File: src/rtl/mem_pkg.sv
// Shared types and constants for the load/store sequencer.
package mem_pkg;

  localparam int unsigned WORD_BYTES = 4;

  localparam logic [2:0] F3_B  = 3'b000;
  localparam logic [2:0] F3_H  = 3'b001;
  localparam logic [2:0] F3_W  = 3'b010;
  localparam logic [2:0] F3_BU = 3'b100;
  localparam logic [2:0] F3_HU = 3'b101;

  typedef enum logic [1:0] {
    IDLE  = 2'd0,
    READ  = 2'd1,
    WRITE = 2'd2,
    RESP  = 2'd3
  } state_t;

  // Legal funct3 for the direction, with natural alignment of the access.
  function automatic logic f3_legal(input logic we, input logic [2:0] f3,
                                    input logic [1:0] off);
    logic ok;
    case (f3)
      F3_B:    ok = 1'b1;
      F3_H:    ok = ~off[0];
      F3_W:    ok = (off == 2'b00);
      F3_BU:   ok = ~we;
      F3_HU:   ok = ~we & ~off[0];
      default: ok = 1'b0;
    endcase
    return ok;
  endfunction

endpackage

File: src/rtl/lane_align.sv
// Byte-lane steering: store merge into an old word and load extract/extend.
import mem_pkg::*;

module lane_align (
  input  logic [31:0] old_word,
  input  logic [31:0] wdata,
  input  logic [1:0]  size,
  input  logic [1:0]  off,
  output logic [31:0] new_word,
  input  logic [31:0] rd_word,
  input  logic [2:0]  funct3,
  output logic [31:0] ld_data
);

  logic [1:0]  lane;
  logic [7:0]  byte_v;
  logic [15:0] half_v;

  // Store merge: replace only the addressed byte/halfword of the old word.
  always_comb begin
    new_word = old_word;
    lane     = '0;
    for (int unsigned i = 0; i < WORD_BYTES; i++) begin
      lane = 2'(i);
      case (size)
        2'b00:   if (lane == off) new_word[8*i +: 8] = wdata[7:0];
        2'b01:   if (lane[1] == off[1])
                   new_word[8*i +: 8] = lane[0] ? wdata[15:8] : wdata[7:0];
        default: new_word[8*i +: 8] = wdata[8*i +: 8];
      endcase
    end
  end

  // Load extract: pick the lane, then sign- or zero-extend by funct3.
  always_comb begin
    case (off)
      2'd0:    byte_v = rd_word[7:0];
      2'd1:    byte_v = rd_word[15:8];
      2'd2:    byte_v = rd_word[23:16];
      default: byte_v = rd_word[31:24];
    endcase
    half_v = off[1] ? rd_word[31:16] : rd_word[15:0];
    case (funct3)
      F3_B:    ld_data = {{24{byte_v[7]}}, byte_v};
      F3_H:    ld_data = {{16{half_v[15]}}, half_v};
      F3_BU:   ld_data = {24'h0, byte_v};
      F3_HU:   ld_data = {16'h0, half_v};
      default: ld_data = rd_word;
    endcase
  end

endmodule

File: src/rtl/mem_access_unit.sv
// Multi-cycle load/store sequencer in front of a word-wide data RAM.
import mem_pkg::*;

module mem_access_unit #(
  parameter int WIDTH = 32
) (
  input  logic             clk,
  input  logic             rst_n,
  input  logic             req_valid,
  output logic             req_ready,
  input  logic             req_we,
  input  logic [2:0]       req_funct3,
  input  logic [WIDTH-1:0] req_addr,
  input  logic [WIDTH-1:0] req_wdata,
  output logic             resp_valid,
  output logic [WIDTH-1:0] resp_rdata,
  output logic             resp_err,
  output logic             Data_WE,
  output logic [WIDTH-1:0] Data_addr,
  output logic [WIDTH-1:0] Data_WD,
  input  logic [WIDTH-1:0] Data_RD
);

  state_t           state;
  logic             we_q;
  logic [2:0]       f3_q;
  logic [WIDTH-1:0] addr_q;
  logic [WIDTH-1:0] wdata_q;
  logic [WIDTH-1:0] old_q;
  logic [WIDTH-1:0] merged;
  logic [WIDTH-1:0] ld_data;

  lane_align u_lane (
    .old_word (old_q),
    .wdata    (wdata_q),
    .size     (f3_q[1:0]),
    .off      (addr_q[1:0]),
    .new_word (merged),
    .rd_word  (Data_RD),
    .funct3   (f3_q),
    .ld_data  (ld_data)
  );

  assign req_ready  = (state == IDLE);
  assign resp_valid = (state == RESP);
  assign Data_WE    = (state == WRITE);
  assign Data_addr  = {addr_q[WIDTH-1:2], 2'b00};
  assign Data_WD    = Data_WE ? merged : '0;

  // Sequencer: request capture, RAM read/write phases, registered response.
  // resp_rdata/resp_err only change on entry to RESP so they hold between responses.
  always_ff @(posedge clk) begin
    if (!rst_n) begin
      state      <= IDLE;
      we_q       <= 1'b0;
      f3_q       <= '0;
      addr_q     <= '0;
      wdata_q    <= '0;
      old_q      <= '0;
      resp_rdata <= '0;
      resp_err   <= 1'b0;
    end else begin
      case (state)
        IDLE: begin
          if (req_valid) begin
            we_q    <= req_we;
            f3_q    <= req_funct3;
            addr_q  <= req_addr;
            wdata_q <= req_wdata;
            if (!f3_legal(req_we, req_funct3, req_addr[1:0])) begin
              state      <= RESP;
              resp_err   <= 1'b1;
              resp_rdata <= '0;
            end else if (req_we && (req_funct3 == F3_W)) begin
              state <= WRITE;
            end else begin
              state <= READ;
            end
          end
        end
        READ: begin
          old_q <= Data_RD;
          if (we_q) begin
            state <= WRITE;
          end else begin
            state      <= RESP;
            resp_rdata <= ld_data;
            resp_err   <= 1'b0;
          end
        end
        WRITE: begin
          state      <= RESP;
          resp_rdata <= '0;
          resp_err   <= 1'b0;
        end
        default: state <= IDLE;
      endcase
    end
  end

endmodule

File: config.mk
export PLATFORM = asap7
export DESIGN_NAME = mem_access_unit
export DESIGN_NICKNAME = d
export VERILOG_FILES = /design/src/rtl/mem_pkg.sv /design/src/rtl/lane_align.sv /design/src/rtl/mem_access_unit.sv
export SDC_FILE = /design/constraint.sdc
export NUM_CORES = 1
export LEC_CHECK = 0
export BUFFER_PORTS_ARGS = -buffer_cell BUFx3_ASAP7_75t_R
export CAP_MARGIN = 25
export CORE_MARGIN = 1
export CORE_UTILIZATION = 40
export CORNER = TC
export DETAILED_ROUTE_END_ITERATION = 7
export GPL_TIMING_DRIVEN = 0
export PLACE_DENSITY_LB_ADDON = 0.08
export SLEW_MARGIN = 20
export SYNTH_ARGS = -nofsm -noshare
export SYNTH_HDL_FRONTEND = slang
export SYNTH_SLANG_ARGS = --single-unit
File: constraint.sdc
# times in ps, capacitances in fF
create_clock -name clk -period 300 [get_ports clk]
set_input_delay 30 -clock clk [delete_from_list [all_inputs] [get_ports clk]]
set_output_delay 30 -clock clk [all_outputs]
set_load 5 [all_outputs]
# Word level (Yosys, flattened, before mapping)
# Cells that the tools add are included.
# Widths: inputs -> output; s select.
# op_classes
n_reduce_logical,10
n_mux,33
eq_ne,19
n_bitwise,3
# op_table
op,n
$mux 32,4
$pmux 32 s4,1
$pmux 32 s3,1
$mux 8,8
$pmux 8 s2,4
$pmux 8 s3,1
$mux 16,1
$eq 3x3->1 const B,4
$logic_not 2->1,4
$mux 1,7
$eq 2x1->1 const B,3
$eq 2x2->1 const B,3
$eq 3x1->1 const B,2
$logic_not 3->1,2
$mux 2,3
$ne 2x2->1 const B,3
$pmux 2 s3,1
$pmux 1 s5,1
$eq 2x2->1 const A,2
$reduce_and 4->1,1
$eq 3x2->1 const B,1
$pmux 1 s3,1
$reduce_bool 3->1,1
$eq 1x2->1 const A,1
4 further kinds,5
# word_totals
out_inout_bits,100
regBits,135
wordCells,73

# Depth between registers and ports, before layout
# Gate-level depths: netlist (run 1).
# depth
ltp_word,9
ltp_mapped,8

# Cells and area by module
# Synthesis (run 1) repeated with hierarchy kept, for this count alone.
# hier_totals
cells_unflattened,914
hier_area_um2,109.000
# modules_own_cells
mod,area_per_inst_um2,instances,cells_each,seq_area_each_um2
mem_access_unit,88.296,1,718,39.366
lane_align,20.704,1,196,0.000

# Worst setup path after synthesis (run 1)
# No wires, ideal clock.
# synth_timing
path_type,register -> output
startpoint,register addr_q[0]
endpoint,output port Data_WD[29]
n_path_buf,3
stages_incl_launch_ff,8
slack_ps,14.3
arrival_ps,255.7
required_ps,270.0
path_cell_list,DFFHQNx1 BUFx6f OR2x2 BUFx2 BUFx2 NAND2x1 OA211x2 OA21x2
# synth_via
elab_chain_len,4
# synth_lines
element,line,text
from (decl),mem_access_unit.sv:27,logic [WIDTH-1:0] addr_q;
from (signal assigned),mem_access_unit.sv:68,addr_q <= req_addr;
$eq 2x2->1,lane_align.sv:26,2'b00: if (lane == off) new_word[8*i +: 8] = wdata[7:0];
$mux 8,lane_align.sv:26,
$pmux 8 s2,lane_align.sv:25,case (size)
$mux 32,mem_access_unit.sv:48,assign Data_WD = Data_WE ? merged : '0;
to (decl),mem_access_unit.sv:20,"output logic [WIDTH-1:0] Data_WD,"
# Every way passes these cells.

# Worst setup path after layout (run 1)
# layout_timing
startpoint,register addr_q[0]
endpoint,output port Data_WD[1]
# layout_via
elab_chain_len,4
# layout_lines
element,line
$logic_not 2->1,lane_align.sv:26
$mux 8,lane_align.sv:26
$pmux 8 s2,lane_align.sv:25
$mux 32,mem_access_unit.sv:48
# Every way passes these cells.

==> out/results.ini, run 1 <==
[pwr]
combPwrFrac=0.355
p_sw_mw=0.627
seq_power_share=0.336
power.density_mw_per_mm2=13100
pwr-share-clk=0.309
p_sw_frac=0.315
leakage_nw=153
internal_power_mw=1.36
peakVddDrop_mv=5.39

[setup_path]
required_ps=270
startpoint=addr_q[0]
endpoint_kind=output port
rrSetupSlack_ps=-8
crit_arrival_ps=329
reg2regPathDepth=10
r2r-start=addr_q[1]
critical_path.endpoint=Data_WD[1]
cp_max_fo=10
crit_path_start_kind=flop
criticalPathCategory=reg2out
timing.rr.end=resp_rdata[27]

[hold_path]
hold_class=in2reg

[drt]
wl_per_cell_um=2.27
drt_iter0_drc=206
drc=0
ant_nets=0
wirelength_mm=3.24
drt_pass1_iterations=4
num_vias=9862
via_per_inst=6.92

[die]
die_w_um=18.2
die_area_um2=330
rows=59
initial_core_util=0.408
ios=203
core_area_um2=256
die-height_um=18.2

[timing]
relSlewSlack=0.793
period_minus_slack_ps=359
worst_slew_pin_slew_ps=66.3
max_freq_mhz=2780
holdWs_ps=3.38
finClkSkew_ps=5.35
worst_slack_ps=-59.5
setup_violations=45
period_share=1.20
drv_slew=0
hold_viol=0
rsz0062_at_grt=yes

[final_layout]
final_core_util=0.593
n_antenna_cell=0
ff_latch_area_um2=39.4
areaGrowthSynthToFinish_pct=45.4
multiInputGateArea_um2=52.1
post_route_cells_drive_above_1_share=0.617
layout_common_cells=BUFx2 (287), BUFx3 (210), OA211x2 (151)
num-fill-cells=1433
mostFrequentLayoutCell=BUFx2
fin_nets=1398

[cts]
clk_pin_slew_ps=16
cts-htree-levels=4
clk_path_buf_depth=2
cts_buffers=17
clkSinkCount=135
cts_tree=done
cts_root_buf=BUFx4
insertion_delay_ps=85

[flow_run]
maxCapViolations=0

[global_routing]
grt_pass1_vias=9160
grt_start_max_net_pins=17
track_usage=0.118
grt_pass1_wl_mm=4.84
grt-ovfl-total=0

[synthesis]
synth_cells=844
syn-mean-instance-area_um2=0.124
synth_top_cells_by_area=DFFHQNx1 (38%), OA211x2 (17%), NAND2x1 (8.6%)
synth.yosys.seq_area_share=0.376
synth.yosys.warnings=1
synth_area_um2=105
synth.largest_area_cell=DFFHQNx1
synth_top_area_frac=0.376
ys_types=30
ys_ff_latch=135

[placement]
dp_hpwl_mm=2.36
post-place-ws_ps=-34.2
place_congestion=0.581
portBuffers=199

[outcome]
violations=negative setup slack
status=finished, violations left

flip-flops by register name, summed over array words and instances (netlist names):
| register | count |
|---|---|
| state | 2 |
| old_q | 32 |
| resp_rdata | 32 |
| resp_err | 1 |
| f3_q | 3 |
| wdata_q | 32 |
| addr_q | 32 |
| we_q | 1 |
cells in the mapped netlist, drive strengths merged:
master,number
AND2,10
AND3,6
AO21,71
AO221,7
AO32,30
AOI211,8
BUF,108
DFFHQN,135
INV,107
NAND2,106
NOR2,11
NOR3,1
OA21,27
OA211,151
OA22,3
OA31,1
OA33,1
OAI21,23
OAI22,8
OR2,20
OR3,6
OR4,3
TIELO,1
critical path: stages (launching register included):
cell and delay [ps]:
DFFHQNx1 67, INVx3 18, AND2x2 31, OA21x2 31
BUFx6f 25, NAND2x1 11, OA211x2 36, BUFx3 25
worst min path at each step:
stage                              start        endpoint  slack (ps)  depth (start not counted)
after global placement     resp_rdata[5]   resp_rdata[5]          64                          2
after floorplan            req_funct3[0]        state[1]          48                          2
final                        Data_RD[22]  resp_rdata[22]           3                          5
after detailed placement  resp_rdata[11]  resp_rdata[11]          64                          2
after global routing         Data_RD[20]  resp_rdata[20]         0.6                          5
after CTS                     Data_RD[7]        old_q[7]         0.6                          3
metal layers:
layer | global-route usage | routed length (um) | vias up
M7 | 0 | 0 | -
M1 | - | - | 3824
M3 | 0.237 | 1550 | 691
M5 | 0.0290 | 117 | 0
M6 | 0 | 0 | 0
M2 | 0.272 | 1250 | 5221
M4 | 0.0348 | 319 | 126
power by group through the flow:
stage / Clock, mW / Sequential (mW) / Combinational (mW)
finish: 0.616 / 0.668 / 0.706
global route: 0.636 / 0.670 / 0.734
CTS: 0.618 / 0.668 / 0.691
detailed placement: 0 / 0.685 / 0.608
global placement: 0 / 0.685 / 0.607
floorplan: 0 / 0.678 / 0.461
cell type report:
cell class | count | share of cell area
multi-input combinational | 493 | 0.342
sequential | 135 | 0.259
timing repair buffer | 432 | 0.237
buffer | 107 | 0.0661
clock buffer | 24 | 0.0337
inverter | 107 | 0.0315
tap | 118 | 0.0226
clock inverter | 8 | 0.00681
tie | 2 | 0.000575
timing repair:
item                                    in CTS  in global routing
endpoints found under the hold margin      133                  2
hold buffers                               202                  2
endpoints found under the setup margin      94                104
pin swaps                                   20                 13
resized for setup                           75                 19
setup buffers                               22                  8
through the flow:
stage | power, mW | cells | TNS (ps) | instance area, um2
final | 1.99 | 1426 | -1847 | 152
after global routing | 2.04 | 1426 | -2248 | 152
after CTS | 1.98 | 1417 | -1851 | 151
after detailed placement | 1.29 | 1162 | -1125 | 125
after global placement | 1.29 | 1162 | -1032 | 125
after floorplan | 1.14 | 845 | 0 | 105
kinds of logic after synthesis:
kind of cell,synth area share
buffers and inverters,0.127
AND/OR/NAND/NOR,0.139
AO/OA/AOI/OAI,0.357
other,0.000418
flip-flops,0.376
Note: power is estimated with default switching activity, not from simulation.
==> run 2, diff against run 1 <==
==> constraint.sdc (replaced) <==
# times in ps, capacitances in fF
create_clock -name clk -period 313 [get_ports clk]
set_input_delay 31.3 -clock clk [delete_from_list [all_inputs] [get_ports clk]]
set_output_delay 31.3 -clock clk [all_outputs]
set_load 5 [all_outputs]
==> run 2 against run 1 <==
The run still ends with negative setup slack unresolved. Largest cell class unchanged. Setup slack improved by 12 ps. Sequential share of layout area rose by 0.16 points. Hold slack got worse by 0.45 ps. Non-clock buffer count fell by 9. Design area fell by 0.61%. Flip-flop and latch count did not move. Total power fell by 4.7%. Clock power fell by 4.4%.
==> out/results.ini, run 2 (synthesized netlist as in run 1, its figures left out) <==
[timing]
setup_violations=32
finClkSkew_ps=5.74
hold_viol=0
period_minus_slack_ps=361
worst_slack_ps=-47.6
max_freq_mhz=2770
drv_slew=0
worst_slew_pin_slew_ps=64.3
rsz0062_at_grt=yes
fin_setup_tns_ps=-1397
relSlewSlack=0.799
period_share=1.15

[final_layout]
mostFrequentLayoutCell=BUFx2
layout_common_cells=BUFx2 (281), BUFx3 (211), OA211x2 (151)
multiInputGateArea_um2=52.0
ff_latch_area_um2=39.4
final_cell_area_um2=151
fin_nets=1389
areaGrowthSynthToFinish_pct=44.5
n_antenna_cell=0
num-fill-cells=1424
post_route_cells_drive_above_1_share=0.614

[placement]
post-place-ws_ps=-22.5
place_area_um2=125
place_congestion=0.581
portBuffers=199
dp_hpwl_mm=2.36

[drt]
drt_iter0_drc=248
via_per_inst=6.82
drt_pass1_iterations=4
ant_nets=0
drc=0
num_vias=9667
wl_per_cell_um=2.26
wirelength_mm=3.20

[global_routing]
grt_start_max_net_pins=19
grt-ovfl-total=0
grt_pass1_wl_mm=4.79
track_usage=0.117
grt_pass1_vias=9118

[pwr]
p_sw_mw=0.597
peakVddDrop_mv=5.18
seq_power_share=0.338
internal_power_mw=1.30
combPwrFrac=0.352
p_sw_frac=0.315
power.density_mw_per_mm2=12500
leakage_nw=152
pwr-share-clk=0.311

[setup_path]
crit_arrival_ps=329
crit_path_start_kind=flop
required_ps=282
cp_max_fo=10
endpoint_kind=output port
criticalPathCategory=reg2out

[cts]
cts_tree=done
insertion_delay_ps=85
clk_pin_slew_ps=16
cts_root_buf=BUFx4
clk_path_buf_depth=2
cts_buffers=17
cts-htree-levels=4
clkSinkCount=135

[die]
ios=203
initial_core_util=0.408
die_w_um=18.2
rows=59
core_area_um2=256
die_area_um2=330
die-height_um=18.2

[hold_path]
hold_class=in2reg

[outcome]
status=finished, violations left
violations=negative setup slack

[flow_run]
maxCapViolations=0

[run 2: cell types whose count changed in the layout (fill, tap and decap cells not counted), sizes merged]
cell	previous run	this run
BUF	563	554
[run 2: power groups by stage]
stage	clock [mW]	sequential (mW)	combinational (mW)
after floorplan	0	0.650	0.441
after global placement	0	0.657	0.582
after detailed placement	0	0.657	0.583
after CTS	0.592	0.640	0.655
after global routing	0.610	0.642	0.694
final	0.589	0.640	0.667
[run 2: routing by layer]
metal,vias to the layer above,global-route usage,wire length (um)
M6,0,0,0
M2,5104,0.268,1250
M1,3806,-,-
M7,-,0,0
M4,127,0.0369,305
M3,630,0.232,1530
M5,0,0.0324,124
[run 2: metrics by stage]
step	hold slack (ps)	utilization	cells	power, mW
after floorplan	49.1	-	845	1.09
after global placement	63.8	0.489	1162	1.24
after detailed placement	64.4	0.489	1162	1.24
after CTS	0.0167	0.584	1404	1.89
after global routing	0.267	0.590	1417	1.95
final	2.93	0.590	1417	1.90
[run 2: cell type report]
cell class | instances | share of cell area
inverter | 107 | 0.0317
multi-input combinational | 493 | 0.344
clock buffer | 24 | 0.0340
buffer | 106 | 0.0659
timing repair buffer | 424 | 0.234
sequential | 135 | 0.261
tie | 2 | 0.000579
tap | 118 | 0.0228
clock inverter | 8 | 0.00685
[run 2: critical path, cell delays in order (launching register included)]
cell      delay (ps)
DFFHQNx1          67
INVx3             18
AND2x2            31
OA21x2            31
BUFx6f            25
NAND2x1           11
OA211x2           36
BUFx3             25
[run 2: worst paths after layout]
check | startpoint | to | slack [ps] | cells after the start
max | addr_q[0] | Data_WD[1] | -48 | 7
max reg2reg | addr_q[1] | resp_rdata[27] | 4 | 10
min reg2reg | resp_rdata[11] | resp_rdata[11] | 64 | 2
min | Data_RD[24] | resp_rdata[24] | 3 | 5
[run 2: what timing repair did]
item                                   in CTS  in global routing
setup buffers                              19                  5
setup endpoints to repair                  34                104
pin swaps                                  19                 13
resized for setup                          72                 19
endpoints found under the hold margin     132                  8
hold buffers                              193                  8
==> run 3, diff against run 2 <==
--- a/config.mk
+++ b/config.mk
@@ -16,4 +16,6 @@
 export SLEW_MARGIN = 20
 export SYNTH_ARGS = -nofsm -noshare
 export SYNTH_HDL_FRONTEND = slang
+export SYNTH_HIERARCHICAL = 1
+export SYNTH_MINIMUM_KEEP_SIZE = 0
 export SYNTH_SLANG_ARGS = --single-unit
==> constraint.sdc (replaced) <==
# times in ps, capacitances in fF
create_clock -name clk -period 313 [get_ports clk]
set_input_delay 31.3 -clock clk [delete_from_list [all_inputs] [get_ports clk]]
set_output_delay 31.3 -clock clk [all_outputs]
set_load 2 [all_outputs]
==> run 3 against run 2 <==
The run still ends with negative setup slack unresolved. Wire length up 3.0%. Synthesized area up 4.2%. First-iteration DRC count up 19%. Count of clock-buffer cells in the layout up 3. Critical path depth up 1. Critical endpoint is now Data_WD[20]. Largest power group is now clock. Highest routed layer unchanged.
==> out/results.ini, run 3 <==
[setup_path]
reg2regPathDepth=10
crit_path_start_kind=flop
rrSetupSlack_ps=-2
criticalPathCategory=reg2out
endpoint_kind=output port
crit_arrival_ps=331
startpoint=addr_q[1]
cp_max_fo=8
required_ps=282
timing.rr.end=resp_rdata[26]
r2r-start=addr_q[1]

[cts]
clk_pin_slew_ps=15
clk_path_buf_depth=2
clkSinkCount=135
cts_buffers=17
cts-htree-levels=4
insertion_delay_ps=84
cts_root_buf=BUFx4
cts_tree=done

[hold_path]
hold_class=in2reg
whs_path_depth=4
min_from=rst_n
hold_end=resp_err

[die]
initial_core_util=0.409
die_w_um=18.5
die-height_um=18.5
ios=203
core_area_um2=267
die_area_um2=343
rows=60

[global_routing]
grtUsagem4=0.0366
m2_usage=0.257
grt_pass1_wl_mm=4.88
busiest_layer=M2
track_usage=0.113
grt-ovfl-total=0
grt_pass1_vias=9595
grt_start_max_net_pins=17
grtUsagem3=0.221

[synthesis]
synth.yosys.warnings=33
ys.flop_type=DFFHQNx1
ys_types=31
yosysMostFrequentCell=INVx1
async_reset_ff_frac=0
synth_common_cells=INVx1 (140), AO21x1 (136), DFFHQNx1 (135)
synth_cells=914
synth_top_area_frac=0.361
synth_top_cells_by_area=DFFHQNx1 (36%), AO21x1 (11%), OA211x2 (11%)
synth.largest_area_cell=DFFHQNx1
ys_ff_latch=135
synth.yosys.seq_area_share=0.361
syn-mean-instance-area_um2=0.119
synth_area_um2=109

[timing]
rsz0062_at_grt=yes
relSlewSlack=0.797
drv_slew=0
worst_slack_ps=-49.5
finClkSkew_ps=4.83
hold_viol=0
setup_violations=36
period_share=1.16
period_minus_slack_ps=362
worst_slew_pin_slew_ps=65.1
max_freq_mhz=2760

[final_layout]
fin_nets=1452
post_route_cells_drive_above_1_share=0.608
instances_no_fill=1481
areaGrowthSynthToFinish_pct=41.1
n_antenna_cell=0
layout_common_cells=BUFx2 (291), BUFx3 (214), AO21x1 (135), DFFHQNx1 (135), INVx1 (134)
mostFrequentLayoutCell=BUFx2

[drt]
drc=0
via_per_inst=6.95
wl_per_cell_um=2.23
drt_pass1_iterations=4
num_vias=10300
ant_nets=0
wirelength_mm=3.30
drt_iter0_drc=296

[pwr]
pwr-share-clk=0.342
p_sw_frac=0.282
p_sw_mw=0.539
leakage_nw=158
combPwrFrac=0.339
p_total_mw=1.91
peakVddDrop_mv=5.23
power.density_mw_per_mm2=12400
seq_power_share=0.320
internal_power_mw=1.37

[placement]
portBuffers=198
place_congestion=0.581
dp_hpwl_mm=2.43
placed_cells=1233

[outcome]
status=finished, violations left
violations=negative setup slack

[flow_run]
maxCapViolations=0

run 3: worst max-delay path by stage:
stage                              to  slack, ps  cells past startpoint
after CTS                 Data_WD[22]        -50                      8
after global placement    Data_WD[12]        -12                      6
after global routing      Data_WD[22]        -63                      8
after detailed placement  Data_WD[12]        -15                      6
after floorplan            Data_WD[0]         34                      7
final                     Data_WD[20]        -49                      8
run 3: critical path, cell delays in order (launching register included):
cell and delay [ps]:
DFFHQNx1 53, INVx2 20, BUFx6f 24, BUFx12f 18, OA21x2 27, NOR2x2 19, AO222x2 45, AND3x1 19
BUFx3 20
run 3: power by group through the flow:
stage	clock network, mW	logic (mW)	registers, mW
6_report	0.653	0.647	0.611
5_1_grt	0.672	0.672	0.612
4_1_cts	0.656	0.634	0.612
3_5_place_dp	0	0.574	0.627
3_3_place_gp	0	0.574	0.627
2_1_floorplan	0	0.439	0.626
run 3: cell type report:
type                            instances  area, um2
Clock buffer                           27       6.27
Sequential cell                       135       39.4
Buffer                                113       9.87
Multi-Input combinational cell        522       54.2
Clock inverter                          4      0.365
Timing Repair Buffer                  416       33.7
Inverter                              142       6.39
Tap cell                              120       3.50
Tie cell                                2     0.0875
Fill cell                            1578        113
run 3: through the flow:
stage               setup TNS [ps]  hold slack, ps   util  setup slack [ps]  area (um2)
detailed placement            -190            57.8  0.487             -15.4         130
global placement              -156            57.8  0.487             -12.2         130
global route                 -1856            2.69  0.576             -62.8         154
CTS                          -1484            5.83  0.573             -50.0         153
finish                       -1419            8.44  0.576             -49.5         154
floorplan                        0            49.1      -              34.1         109
run 3: what timing repair did:
item                       CTS  global route
pin swaps                    8            10
hold buffers               201             0
setup buffers                8             7
setup endpoints to repair   34            50
resized for setup           32             9
gates cloned                 1             1
hold endpoints to repair   103             0
run 3: cell families after synthesis:
| logic type | synth area share |
|---|---|
| other cells | 0.000401 |
| simple gates | 0.161 |
| compound gates | 0.333 |
| buf+inv | 0.144 |
| flops | 0.361 |
run 3: metal layers:
| metal | up-vias | wire, um |
|---|---|---|
| M1 | 4046 | - |
| M2 | 5420 | 1280 |
| M3 | 683 | 1550 |
| M4 | 147 | 324 |
| M5 | 0 | 148 |
| M6 | 0 | 0 |
| M7 | - | 0 |
